`config.mk`:
```
export PLATFORM = ihp-sg13g2
export DESIGN_NAME = arbitro_escrita_registradores_flat
export DESIGN_NICKNAME = d
export VERILOG_FILES = /design/src/rtl/arbitro_escrita_registradores_if.sv /design/src/rtl/arbitro_escrita_registradores.sv /design/src/flat_wrapper.sv
export SDC_FILE = /design/constraint.sdc
export NUM_CORES = 1
export LEC_CHECK = 0
export CORE_UTILIZATION = 35
export CTS_CLUSTER_DIAMETER = 50
export DETAILED_ROUTE_END_ITERATION = 8
export DONT_BUFFER_PORTS = 1
export GPL_TIMING_DRIVEN = 0
export PLACE_DENSITY_LB_ADDON = 0.12
export SLEW_MARGIN = 40
export SYNTH_ARGS = -nofsm -noshare
export SYNTH_HDL_FRONTEND = slang
export SYNTH_SLANG_ARGS = --single-unit
```
`constraint.sdc`:
```
create_clock -name clock -period 1.4 [get_ports clock]
set_input_delay 0.14 -clock clock [delete_from_list [all_inputs] [get_ports clock]]
set_output_delay 0.14 -clock clock [all_outputs]
set_load 0.05 [all_outputs]
```
`src/rtl/arbitro_escrita_registradores_if.sv`:
```
// ---------------------------------------------------------------------------
// arbitro_escrita_registradores_if
//
// Bundle between the two writeback sources and the register-bank write port.
//
// Signals:
//   enable            - global grant enable (driven by the master side)
//   valid_0/reg_0/data_0, ready_0 - ALU writeback request and its grant
//   valid_1/reg_1/data_1, ready_1 - load writeback request and its grant
//   regWrite, write_register, write_data - registered bank write port
//   contention_count  - saturating count of contended cycles (CNT_W bits)
//
// Modports:
//   master - requester / environment side
//   slave  - the arbiter
// ---------------------------------------------------------------------------
interface arbitro_escrita_registradores_if #(
    parameter int CNT_W = 16
);
    logic             enable;
    logic             valid_0;
    logic [4:0]       reg_0;
    logic [31:0]      data_0;
    logic             ready_0;
    logic             valid_1;
    logic [4:0]       reg_1;
    logic [31:0]      data_1;
    logic             ready_1;
    logic             regWrite;
    logic [4:0]       write_register;
    logic [31:0]      write_data;
    logic [CNT_W-1:0] contention_count;

    modport master (
        output enable,
        output valid_0, reg_0, data_0,
        output valid_1, reg_1, data_1,
        input  ready_0, ready_1,
        input  regWrite, write_register, write_data,
        input  contention_count
    );

    modport slave (
        input  enable,
        input  valid_0, reg_0, data_0,
        input  valid_1, reg_1, data_1,
        output ready_0, ready_1,
        output regWrite, write_register, write_data,
        output contention_count
    );
endinterface

```
`src/rtl/arbitro_escrita_registradores.sv`:
```
// ---------------------------------------------------------------------------
// arbitro_escrita_registradores
//
// Round-robin arbiter for the single write port of the 32x32 register bank.
// Requester 0 is the ALU writeback, requester 1 the load writeback. Grants
// are combinational from valid/enable/priority; the bank write port
// (regWrite, write_register, write_data) is registered, giving one write
// pulse in the cycle after each accepted request.
//
// Ports:
//   clock   - rising-edge clock
//   reset_n - asynchronous active-low reset
//   bus     - arbitro_escrita_registradores_if.slave (requests, grants,
//             bank write port, contention counter)
//
// Parameters:
//   CNT_W   - width of the saturating contention counter
//
// Build option:
//   ARB_ZERO_REG_PROTECT_EN - when defined, transfers addressed to register 0
//             complete the handshake but never produce a bank write.
// ---------------------------------------------------------------------------
module arbitro_escrita_registradores #(
    parameter int CNT_W = 16
) (
    input  logic                          clock,
    input  logic                          reset_n,
    arbitro_escrita_registradores_if.slave bus
);

    typedef enum logic {
        PRIO_REQ0 = 1'b0,
        PRIO_REQ1 = 1'b1
    } prio_e;

    prio_e            prio_q, prio_d;
    logic             reg_write_q, reg_write_d;
    logic [4:0]       write_register_q, write_register_d;
    logic [31:0]      write_data_q, write_data_d;
    logic [CNT_W-1:0] contention_q, contention_d;

    logic             grant_0;
    logic             grant_1;
    logic             transfer;
    logic             commit;
    logic             contention;
    logic [4:0]       sel_reg;
    logic [31:0]      sel_data;

    // Grant depends only on valid, enable, reset and the priority pointer,
    // never on reg/data, so no data-to-ready combinational path exists.
    // NOTE: every signal assigned in always_comb gets a default first so no
    // latch can be inferred on an unassigned path.
    always_comb begin
        grant_0 = 1'b0;
        grant_1 = 1'b0;
        if (reset_n && bus.enable) begin
            if (bus.valid_0 && bus.valid_1) begin
                grant_0 = (prio_q == PRIO_REQ0);
                grant_1 = (prio_q == PRIO_REQ1);
            end else begin
                grant_0 = bus.valid_0;
                grant_1 = bus.valid_1;
            end
        end
    end

    assign bus.ready_0 = grant_0;
    assign bus.ready_1 = grant_1;

    assign transfer   = grant_0 | grant_1;
    assign sel_reg    = grant_1 ? bus.reg_1  : bus.reg_0;
    assign sel_data   = grant_1 ? bus.data_1 : bus.data_0;
    assign contention = bus.valid_0 && bus.valid_1 && bus.enable;

`ifdef ARB_ZERO_REG_PROTECT_EN
    // Register 0 is hardwired: the handshake completes but the write is dropped.
    assign commit = transfer && (sel_reg != 5'd0);
`else
    assign commit = transfer;
`endif

    always_comb begin
        prio_d           = prio_q;
        reg_write_d      = commit;
        write_register_d = write_register_q;
        write_data_d     = write_data_q;
        contention_d     = contention_q;

        // The requester that just transferred yields priority to the other.
        if (grant_0) begin
            prio_d = PRIO_REQ1;
        end else if (grant_1) begin
            prio_d = PRIO_REQ0;
        end

        if (commit) begin
            write_register_d = sel_reg;
            write_data_d     = sel_data;
        end

        // Saturate at all-ones instead of wrapping.
        if (contention && (contention_q != '1)) begin
            contention_d = contention_q + CNT_W'(1);
        end
    end

    // NOTE: state registers use non-blocking assignments so every flop samples
    // the pre-edge values regardless of process evaluation order.
    always_ff @(posedge clock or negedge reset_n) begin
        if (!reset_n) begin
            prio_q           <= PRIO_REQ0;
            reg_write_q      <= 1'b0;
            write_register_q <= 5'd0;
            write_data_q     <= 32'd0;
            contention_q     <= '0;
        end else begin
            prio_q           <= prio_d;
            reg_write_q      <= reg_write_d;
            write_register_q <= write_register_d;
            write_data_q     <= write_data_d;
            contention_q     <= contention_d;
        end
    end

    assign bus.regWrite         = reg_write_q;
    assign bus.write_register   = write_register_q;
    assign bus.write_data       = write_data_q;
    assign bus.contention_count = contention_q;

endmodule

```
`src/flat_wrapper.sv`:
```
// flat-port wrapper written by rule: the top's interface ports become plain ports
module arbitro_escrita_registradores_flat 
#(
    parameter int CNT_W = 16
)
  (clock, reset_n, bus_enable, bus_valid_0, bus_reg_0, bus_data_0, bus_valid_1, bus_reg_1, bus_data_1, bus_ready_0, bus_ready_1, bus_regWrite, bus_write_register, bus_write_data, bus_contention_count);
  arbitro_escrita_registradores_if #(.CNT_W(CNT_W)) bus_i ();
  input  logic clock;
  input  logic reset_n;
  input wire logic [$bits(bus_i.enable)-1:0] bus_enable;
  input wire logic [$bits(bus_i.valid_0)-1:0] bus_valid_0;
  input wire logic [$bits(bus_i.reg_0)-1:0] bus_reg_0;
  input wire logic [$bits(bus_i.data_0)-1:0] bus_data_0;
  input wire logic [$bits(bus_i.valid_1)-1:0] bus_valid_1;
  input wire logic [$bits(bus_i.reg_1)-1:0] bus_reg_1;
  input wire logic [$bits(bus_i.data_1)-1:0] bus_data_1;
  output wire logic [$bits(bus_i.ready_0)-1:0] bus_ready_0;
  output wire logic [$bits(bus_i.ready_1)-1:0] bus_ready_1;
  output wire logic [$bits(bus_i.regWrite)-1:0] bus_regWrite;
  output wire logic [$bits(bus_i.write_register)-1:0] bus_write_register;
  output wire logic [$bits(bus_i.write_data)-1:0] bus_write_data;
  output wire logic [$bits(bus_i.contention_count)-1:0] bus_contention_count;
  assign bus_i.enable = bus_enable;
  assign bus_i.valid_0 = bus_valid_0;
  assign bus_i.reg_0 = bus_reg_0;
  assign bus_i.data_0 = bus_data_0;
  assign bus_i.valid_1 = bus_valid_1;
  assign bus_i.reg_1 = bus_reg_1;
  assign bus_i.data_1 = bus_data_1;
  assign bus_ready_0 = bus_i.ready_0;
  assign bus_ready_1 = bus_i.ready_1;
  assign bus_regWrite = bus_i.regWrite;
  assign bus_write_register = bus_i.write_register;
  assign bus_write_data = bus_i.write_data;
  assign bus_contention_count = bus_i.contention_count;
  arbitro_escrita_registradores #(.CNT_W(CNT_W)) u_core (.clock(clock), .reset_n(reset_n), .bus(bus_i));
endmodule
```
==> flow_metrics.py, run 1 <==
metrics = {
    "floorplanning": {
        "die_height_um": 153,
        "design.core.area_mm2": 0.0133,
        "ioPinCount": 135,
        "die_x_um": 153,
        "rows": 30,
        "start_util": 0.365,
        "tap_cells": 0,
        "die-area_mm2": 0.0233,
    },
    "finish": {
        "fillers": 769,
        "antenna_cells": 0,
        "num-nets-final": 333,
        "fin_util": 0.418,
        "synthToLayoutAreaGrowth_pct": 14.6,
        "drive_gt1_frac": 0.134,
    },
    "clocking": {
        "cts_buffers": 9,
        "clock_latency_ns": 0.24,
        "clk_transition_reported_paths_ns": 0.05,
        "clock-sinks": 55,
        "cts_max_level": 3,
        "cts-root-buf": "buf_4",
        "tritoncts": "built",
        "clock_path_buffers": 2,
    },
    "detailed_routing": {
        "dr.pass1.iters": 4,
        "vias_per_cell": 6.63,
        "wire_per_inst_um": 40.6,
        "drc": 0,
        "route.antenna.remaining_nets": 0,
        "wl_mm": 10.3,
        "drt-initial-drc-count": 50,
        "via_count": 1677,
    },
    "status": {
        "violations": "max-fanout violations",
        "outcome": "complete, but fails checks",
    },
    "worst_setup_path": {
        "cp-end-kind": "register",
        "start_kind": "register",
        "worstPathRequired_ns": 1.51,
        "critical_path_class": "register to register",
        "worstPathArrival_ns": 1.40,
        "critPathMaxFanout": 8,
    },
    "power": {
        "p_per_area_mw_per_mm2": 801,
        "power_leakage_nw": 524,
        "irDropWorstVdd_mv": 6.44,
    },
    "worst_hold_path": {
        "min_path_type": "primary input to async pin",
    },
    "sta": {
        "tightest_slew_ns": 0.379,
        "holdWs_ns": 0.00749,
        "finalSetupViolations": 0,
        "period_share": 0.921,
        "finalMaxSlewViolations": 0,
        "relSlewSlack": 0.849,
        "drv_fanout": 1,
        "post-route-min-period_ns": 1.29,
        "final-hold-violation-count": 0,
        "max_freq_mhz": 775,
        "skew_ns": 0.00188,
        "fin_tns_setup_ns": 0,
    },
    "yosys": {
        "netlist_area_mm2": 0.00484,
        "ys_seq_area_frac": 0.556,
        "yosys.cell_types.count": 26,
        "synth_area_leaders": "dfrbpq_1 56%, mux2_1 28%, buf_8 1.9%, xor2_1 1.8%, a21oi_1 1.5%",
        "ys.warnings.count": 1,
        "syn_avg_cell_area_um2": 23.6,
        "yosysTopAreaCell": "dfrbpq_1",
        "ys_seq_elements": 55,
        "syn_inst": 205,
        "synth_fp_nets": 284,
        "synth_top_area_frac": 0.556,
    },
    "placement": {
        "portBuffers": 0,
        "hpwl_mm": 7.83,
        "place.gp.congestion": 0.608,
    },
    "grt": {
        "grt_max_degree": 58,
        "grt_pass1_wl_mm": 14.8,
        "antenna_found_initial": 0,
        "grt_usage": 0.0589,
        "grt_pass1_vias": 1791,
        "grt_overflow": 0,
        "top_usage_layer": "Metal2",
        "gr-usage-metal4": 0,
        "grt_use_metal2": 0.145,
        "metal3_usage": 0.0966,
    },
    "flow_run": {
        "cap_violations": 0,
    },
}
registers in the layout, summed over array words and instances (netlist names):
name,cells
u_core.bus.contention_count,16
u_core.bus.write_register,5
u_core.prio_q,1
u_core.bus.write_data,32
u_core.bus.regWrite,1
layer usage:
| layer | wire length, um | vias up |
|---|---|---|
| Metal1 | - | 869 |
| Metal2 | 5570 | 802 |
| Metal3 | 4690 | 6 |
| Metal4 | 9 | 0 |
| Metal5 | 0 | - |
layout make-up:
cell class                      count  area [um2]  area share
Multi-Input combinational cell    132        1950       0.351
Timing Repair Buffer               38         552      0.0994
Clock buffer                        9         131      0.0235
Clock inverter                      1        5.44    0.000981
Buffer                             11         171      0.0307
Inverter                            7        43.5     0.00785
Sequential cell                    55        2700       0.487
critical path, cell delays in order (launching register included):
cell,delay [ns]
dfrbpq_1,0.36
nand3_1,0.14
buf_4,0.11
nor3_2,0.10
buf_1,0.18
nand2_1,0.17
a21oi_1,0.11
cells in the mapped netlist (all sizes together):
master   n
a21o     1
a21oi    8
and2     5
and3     1
and4     2
buf     11
dfrbpq  55
inv      7
mux2    75
nand2    4
nand2b   1
nand3    7
nand4    4
nor2     7
nor2b    1
nor3     5
nor4     1
o21ai    2
xnor2    2
xor2     6
per-stage QoR:
step	setup slack (ns)	power (mW)	cells	cell area, um2
floorplan	0.191	3.69	205	4840
global placement	0.0517	3.83	205	4840
detailed placement	-0.237	3.85	214	4910
CTS	0.00898	4.43	224	5060
global route	-0.00117	4.63	253	5550
finish	0.110	4.45	253	5550
cell families after synthesis:
family          after synthesis  synth area share
buf+inv                      18            0.0431
simple gates                 38            0.0745
compound gates               11            0.0213
mux                          75             0.281
xor+xnor                      8            0.0240
flops                        55             0.556
report_power, final:
part / total, mW / internal [mW] / switching, mW
clock network: 0.565 / 0.239 / 0.325
registers: 3.35 / 2.57 / 0.786
logic: 0.529 / 0.371 / 0.158
total: 4.45 / 3.18 / 1.27
final timing paths:
path,slack [ns],from,to,cells past startpoint
max in group asynchronous,0.66,reset_n,u_core.bus.write_register[4],1
worst min register to register,0.30,u_core.prio_q,u_core.prio_q,1
worst max register to register,0.11,u_core.bus.contention_count[10],u_core.bus.contention_count[1],6
worst max-delay path,0.11,u_core.bus.contention_count[10],u_core.bus.contention_count[1],6
min in group clock,0.03,bus_data_1[11],u_core.bus.write_data[11],1
worst min-delay path,0.007,reset_n,u_core.bus.write_data[12],0
placed cells by master, fill, tap and decap left out, types with 6 or more instances in the layout:
master         instances
buf_1                  8
nand3_1                7
dlygate4sd3_1         27
inv_1                  7
xor2_1                 6
a21oi_1                7
nor2_1                 7
buf_4                 16
mux2_1                75
dfrbpq_1              51
repair_timing:
item,in CTS,in global routing
pin swaps,1,0
setup buffers,0,2
gates resized for setup,7,7
endpoints found under the hold margin,0,39
hold buffers,0,27
setup endpoints to repair,11,16
(Power assumes the default switching activity.)
==> inputs of run 2 (changes only) <==
--- a/config.mk
+++ b/config.mk
@@ -5,6 +5,7 @@
 export SDC_FILE = /design/constraint.sdc
 export NUM_CORES = 1
 export LEC_CHECK = 0
+export ABC_AREA = 1
 export CORE_UTILIZATION = 35
 export CTS_CLUSTER_DIAMETER = 50
 export DETAILED_ROUTE_END_ITERATION = 8
==> run 2 against run 1 <==
Effect of this change:
- the flow finishes with violations (negative setup slack)
- global-route usage is 1.5 points higher
- clock skew is 0.0030 ns higher
- design area is 3.4% higher
- combinational power is 37% lower
- sequential share of layout area is 1.6 points lower
- critical endpoint is now u_core.bus.contention_count[9]
- largest cell class unchanged
==> flow_metrics.py, run 2 <==
metrics = {
    "detailed_routing": {
        "route.antenna.remaining_nets": 0,
        "wl_metal4_um": 122,
        "metal3RoutedLength_mm": 6.27,
        "wl_mm": 12.9,
        "drc": 0,
        "vias_per_cell": 6.29,
        "wire_per_inst_um": 33.6,
        "metal2_length_mm": 6.53,
        "dr.pass1.iters": 4,
        "via_count": 2417,
        "drt-initial-drc-count": 138,
    },
    "finish": {
        "final_common_cell": "nand3_1",
        "largest_register_ffs": 32,
        "synthToLayoutAreaGrowth_pct": 12.0,
        "fillers": 913,
        "final_cell_mix": "55 x nand3_1, 51 x dfrbpq_1, 46 x buf_1",
        "num-nets-final": 458,
        "antenna_cells": 0,
        "drive_gt1_frac": 0.177,
    },
    "yosys": {
        "synthMuxAreaShare": 0,
        "synth_top_area_frac": 0.526,
        "ys.warnings.count": 1,
        "synth_area_leaders": "dfrbpq_1 53%, nand3_1 9.7%, o21ai_1 7.3%, a21oi_1 7.1%, nor2_1 6.2%",
        "ys_seq_elements": 55,
        "synthXorXnorAreaFrac": 0.0198,
        "synth_common_cells": "55 x dfrbpq_1, 55 x nand3_1, 44 x nor2_1",
        "synth_comb_area_leader": "simple AND/OR/NAND/NOR gates",
        "synth_compound_area_frac": 0.143,
        "synth_simple_gate_area_frac": 0.254,
        "synth_fp_nets": 409,
        "yosysTopAreaCell": "dfrbpq_1",
        "yosys.cell_types.count": 18,
        "synthFlopType": "dfrbpq_1",
        "ys_seq_area_frac": 0.526,
        "netlist_area_mm2": 0.00512,
        "syn_avg_cell_area_um2": 15.5,
        "syn_inst": 330,
    },
    "sta": {
        "holdWs_ns": 0.00420,
        "tightest_slew_ns": 0.342,
        "fin_tns_setup_ns": -3.87,
        "fin_ws_ns": -0.267,
        "finalMaxSlewViolations": 0,
        "period_share": 1.19,
        "rsz0062_at_grt": "true",
        "post-route-min-period_ns": 1.67,
        "drv_fanout": 0,
        "relSlewSlack": 0.863,
        "skew_ns": 0.00493,
        "finalSetupViolations": 16,
        "final-hold-violation-count": 0,
        "max_freq_mhz": 600,
    },
    "floorplanning": {
        "die_x_um": 156,
        "ioPinCount": 135,
        "design.core.area_mm2": 0.0141,
        "die_height_um": 156,
        "die-area_mm2": 0.0243,
        "start_util": 0.363,
        "tap_cells": 0,
        "rows": 31,
    },
    "worst_setup_path": {
        "worstPathRequired_ns": 1.52,
        "worstPathArrival_ns": 1.78,
        "critical_path_class": "register to register",
        "cp-end-kind": "register",
        "start_kind": "register",
        "critPathMaxFanout": 8,
    },
    "placement": {
        "place.gp.congestion": 0.556,
        "hpwl_mm": 10.0,
        "portBuffers": 0,
    },
    "clocking": {
        "clock_path_buffers": 2,
        "clk_transition_reported_paths_ns": 0.05,
        "cts_buffers": 9,
        "clock-sinks": 55,
        "clock_latency_ns": 0.24,
        "tritoncts": "built",
        "cts_max_level": 3,
        "cts-root-buf": "buf_4",
    },
    "grt": {
        "grt_overflow": 0,
        "grt_max_degree": 58,
        "antenna_found_initial": 0,
        "grt_usage": 0.0736,
        "grt_pass1_wl_mm": 19.5,
        "grt_pass1_vias": 2605,
    },
    "power": {
        "irDropWorstVdd_mv": 5.43,
        "power_leakage_nw": 544,
        "p_per_area_mw_per_mm2": 713,
    },
    "worst_hold_path": {
        "min_path_type": "primary input to async pin",
    },
    "status": {
        "violations": "negative setup slack",
        "outcome": "complete, but fails checks",
    },
    "flow_run": {
        "cap_violations": 0,
    },
}
==> run 2: final cells by class <==
cell class / count / area (um2) / share of cell area
sequential: 55 / 2700 / 0.471
multi-input combinational: 236 / 2160 / 0.376
timing repair buffer: 38 / 405 / 0.0705
buffer: 25 / 216 / 0.0376
clock buffer: 15 / 174 / 0.0304
inverter: 14 / 79.8 / 0.0139
clock inverter: 1 / 5.44 / 0.000949
==> run 2: cells by family after synthesis <==
group / Yosys count
simple gates: 148
compound gates: 81
flops: 55
buf+inv: 39
xor+xnor: 7
==> run 2: power breakdown <==
group	switching, mW	total (mW)	internal, mW
logic	0.177	0.334	0.157
clock network	0.358	0.646	0.288
registers	0.628	3.11	2.48
==> run 2: worst paths after layout <==
| check | from | endpoint | slack, ns | depth (start not counted) |
|---|---|---|---|---|
| setup / recovery | u_core.bus.contention_count[0] | u_core.bus.contention_count[9] | -0.27 | 14 |
| min in group clock | bus_data_1[2] | u_core.bus.write_data[2] | 0.05 | 2 |
| hold reg to reg | u_core.prio_q | u_core.prio_q | 0.35 | 2 |
| max in group asynchronous | reset_n | u_core.bus.contention_count[14] | 1.35 | 0 |
| setup reg to reg | u_core.bus.contention_count[0] | u_core.bus.contention_count[9] | -0.27 | 14 |
| hold / removal | reset_n | u_core.bus.write_data[2] | 0.004 | 0 |
==> run 2: layer usage <==
layer,global-route usage,share of wire
Metal5,0,0
Metal4,0,0.0094
Metal3,0.126,0.49
Metal2,0.173,0.51
==> run 2: worst max-delay path, stage by stage (launching register included) <==
cell      delay, ns
dfrbpq_2       0.29
nand2_2        0.10
nor3_2         0.10
nand4_1        0.11
buf_2          0.12
nor3_2         0.09
nand3_1        0.15
nor3_2         0.12
nand3_1        0.09
buf_4          0.11
nand2_2        0.04
buf_8          0.08
buf_16         0.07
nand2_2        0.04
nand2_2        0.04
==> run 2: per-stage QoR <==
step / power [mW] / setup slack, ns / instance area, um2 / util / std cells
detailed placement: 3.47 / -0.873 / 5300 / 0.376 / 353
global route: 4.26 / -0.414 / 5740 / 0.406 / 384
finish: 4.09 / -0.267 / 5740 / 0.406 / 384
CTS: 4.12 / -0.350 / 5660 / 0.401 / 382
global placement: 3.45 / -0.566 / 5140 / 0.364 / 330
floorplan: 3.32 / -0.301 / 5140 / - / 330
==> run 2: repair_timing <==
item / CTS / global route
setup buffers: 15 / 4
hold endpoints to repair: 0 / 0
hold buffers: 0 / 0
resized for setup: 10 / 21
endpoints found under the setup margin: 32 / 49
pin swaps: 5 / 5
==> inputs of run 3 (changes only) <==
--- a/config.mk
+++ b/config.mk
@@ -6,7 +6,7 @@
 export NUM_CORES = 1
 export LEC_CHECK = 0
 export ABC_AREA = 1
-export CORE_UTILIZATION = 35
+export CORE_UTILIZATION = 60
 export CTS_CLUSTER_DIAMETER = 50
 export DETAILED_ROUTE_END_ITERATION = 8
 export DONT_BUFFER_PORTS = 1
==> run 3 against run 2 <==
Effect of this change:
- the flow still finishes with violations (negative setup slack)
- design area about the same
- combinational power about the same
- count of clock-buffer cells in the layout unchanged
- first-iteration DRC count up 23%
- final cell count up 1.8%
- critical path type unchanged
- largest cell class unchanged
==> flow_metrics.py, run 3 (synthesized netlist as in run 2, its figures left out) <==
metrics = {
    "floorplanning": {
        "start_util": 0.616,
        "die-area_mm2": 0.0162,
        "ioPinCount": 135,
        "design.core.area_mm2": 0.00832,
        "die_x_um": 127,
        "tap_cells": 0,
        "rows": 24,
        "die_height_um": 127,
    },
    "clocking": {
        "clock_latency_ns": 0.24,
        "tritoncts": "built",
        "cts-root-buf": "buf_4",
        "clock_path_buffers": 2,
        "clock-sinks": 55,
        "cts_buffers": 9,
        "clk_transition_reported_paths_ns": 0.05,
        "cts_max_level": 3,
    },
    "finish": {
        "final_common_cell": "buf_1",
        "synthToLayoutAreaGrowth_pct": 12.1,
        "register_area_mm2": 0.00270,
        "final_cell_mix": "64 x buf_1, 55 x nand3_1, 51 x dfrbpq_1",
        "antenna_cells": 0,
        "fillers": 388,
        "largest_register_ffs": 32,
        "drive_gt1_frac": 0.141,
        "multiInputGateArea_mm2": 0.00215,
        "num-nets-final": 465,
        "final_area_mm2": 0.00574,
    },
    "sta": {
        "skew_ns": 0.00536,
        "fin_ws_ns": -0.318,
        "finalMaxSlewViolations": 0,
        "period_share": 1.23,
        "max_freq_mhz": 582,
        "rsz0062_at_grt": "true",
        "finalSetupViolations": 16,
        "post-route-min-period_ns": 1.72,
        "holdWs_ns": 0.00342,
        "tightest_slew_ns": 0.332,
        "fin_tns_setup_ns": -4.68,
        "relSlewSlack": 0.868,
        "drv_fanout": 0,
        "final-hold-violation-count": 0,
    },
    "power": {
        "irDropWorstVdd_mv": 7.27,
        "power_leakage_nw": 195,
        "power_mw": 4.07,
        "p_per_area_mw_per_mm2": 709,
    },
    "placement": {
        "pre_cts_ws_ns": -0.882,
        "placedInstanceArea_mm2": 0.00530,
        "hpwl_mm": 8.98,
        "portBuffers": 0,
        "place.gp.congestion": 0.590,
    },
    "status": {
        "outcome": "complete, but fails checks",
        "violations": "negative setup slack",
    },
    "worst_setup_path": {
        "critical_path_class": "register to register",
        "rr_startpoint": "u_core.bus.contention_count[0]",
        "cp-end-kind": "register",
        "worstPathRequired_ns": 1.52,
        "rrSetupSlack_ns": -0.32,
        "start_kind": "register",
        "r2r_end": "u_core.bus.contention_count[8]",
        "worstPathArrival_ns": 1.84,
        "rr_worst_depth": 14,
        "critPathMaxFanout": 8,
    },
    "detailed_routing": {
        "wire_per_inst_um": 30.1,
        "wl_mm": 11.8,
        "routed.top_layer": "Metal4",
        "dr.pass1.iters": 4,
        "route.antenna.remaining_nets": 0,
        "wl_metal4_um": 484,
        "vias_per_cell": 6.36,
        "metal3RoutedLength_mm": 4.81,
        "metal2_length_mm": 6.49,
        "via_count": 2487,
        "drc": 0,
        "drt-initial-drc-count": 170,
    },
    "grt": {
        "grt_max_degree": 58,
        "grt_pass1_vias": 2565,
        "grt_overflow": 0,
        "grt_usage": 0.101,
        "grt_pass1_wl_mm": 17.7,
        "antenna_found_initial": 0,
    },
    "flow_run": {
        "cap_violations": 0,
    },
    "worst_hold_path": {
        "min_path_type": "primary input to async pin",
    },
}
==> run 3: layout make-up <==
type                    count  area share
clock inverters             1    0.000948
clock buffers              15      0.0303
inverters                  14      0.0139
multi-input cells         236       0.375
repair buffers             45      0.0724
flip-flops and latches     55       0.471
plain buffers              25      0.0370
==> run 3: worst max path at each step <==
stage                                        start                             end  slack [ns]  cells past startpoint
global placement    u_core.bus.contention_count[0]  u_core.bus.contention_count[8]       -0.54                     12
global route        u_core.bus.contention_count[0]  u_core.bus.contention_count[9]       -0.46                     14
floorplan           u_core.bus.contention_count[0]  u_core.bus.contention_count[4]       -0.30                     12
finish              u_core.bus.contention_count[0]  u_core.bus.contention_count[8]       -0.32                     14
detailed placement  u_core.bus.contention_count[0]  u_core.bus.contention_count[8]       -0.88                     13
CTS                 u_core.bus.contention_count[1]  u_core.bus.contention_count[9]       -0.38                     14
==> run 3: worst max-delay path, cell delays in order (launching register included) <==
cell,delay (ns)
dfrbpq_2,0.29
nand2_2,0.10
nor3_2,0.11
nand4_1,0.15
buf_1,0.11
nor3_2,0.08
nand3_1,0.14
nor3_2,0.12
nand3_1,0.10
buf_4,0.11
nand2_2,0.04
buf_8,0.08
buf_16,0.07
nand2_2,0.05
nand2_2,0.03
==> run 3: timing repair <==
| action | in CTS | in global routing |
|---|---|---|
| pin swaps | 11 | 10 |
| endpoints found under the setup margin | 16 | 33 |
| resized for setup | 9 | 6 |
| setup buffers | 38 | 3 |
| hold endpoints to repair | 0 | 4 |
| hold buffers | 0 | 1 |
==> run 3: where the power goes <==
| group | switching, mW | internal [mW] | total (mW) |
|---|---|---|---|
| logic | 0.181 | 0.155 | 0.335 |
| registers | 0.622 | 2.49 | 3.11 |
| clock network | 0.339 | 0.287 | 0.626 |
| total | 1.14 | 2.93 | 4.07 |
==> run 3: metrics by stage <==
| step | util | std cells |
|---|---|---|
| 6_report | 0.690 | 391 |
| 5_1_grt | 0.690 | 391 |
| 4_1_cts | 0.690 | 393 |
| 3_5_place_dp | 0.637 | 352 |
| 3_3_place_gp | 0.618 | 330 |
| 2_1_floorplan | - | 330 |
==> run 3: layer usage <==
layer,GRT usage,vias up
Metal3,0.140,84
Metal2,0.276,1127
Metal4,0.00384,0
Metal1,-,1276
Metal5,0,-
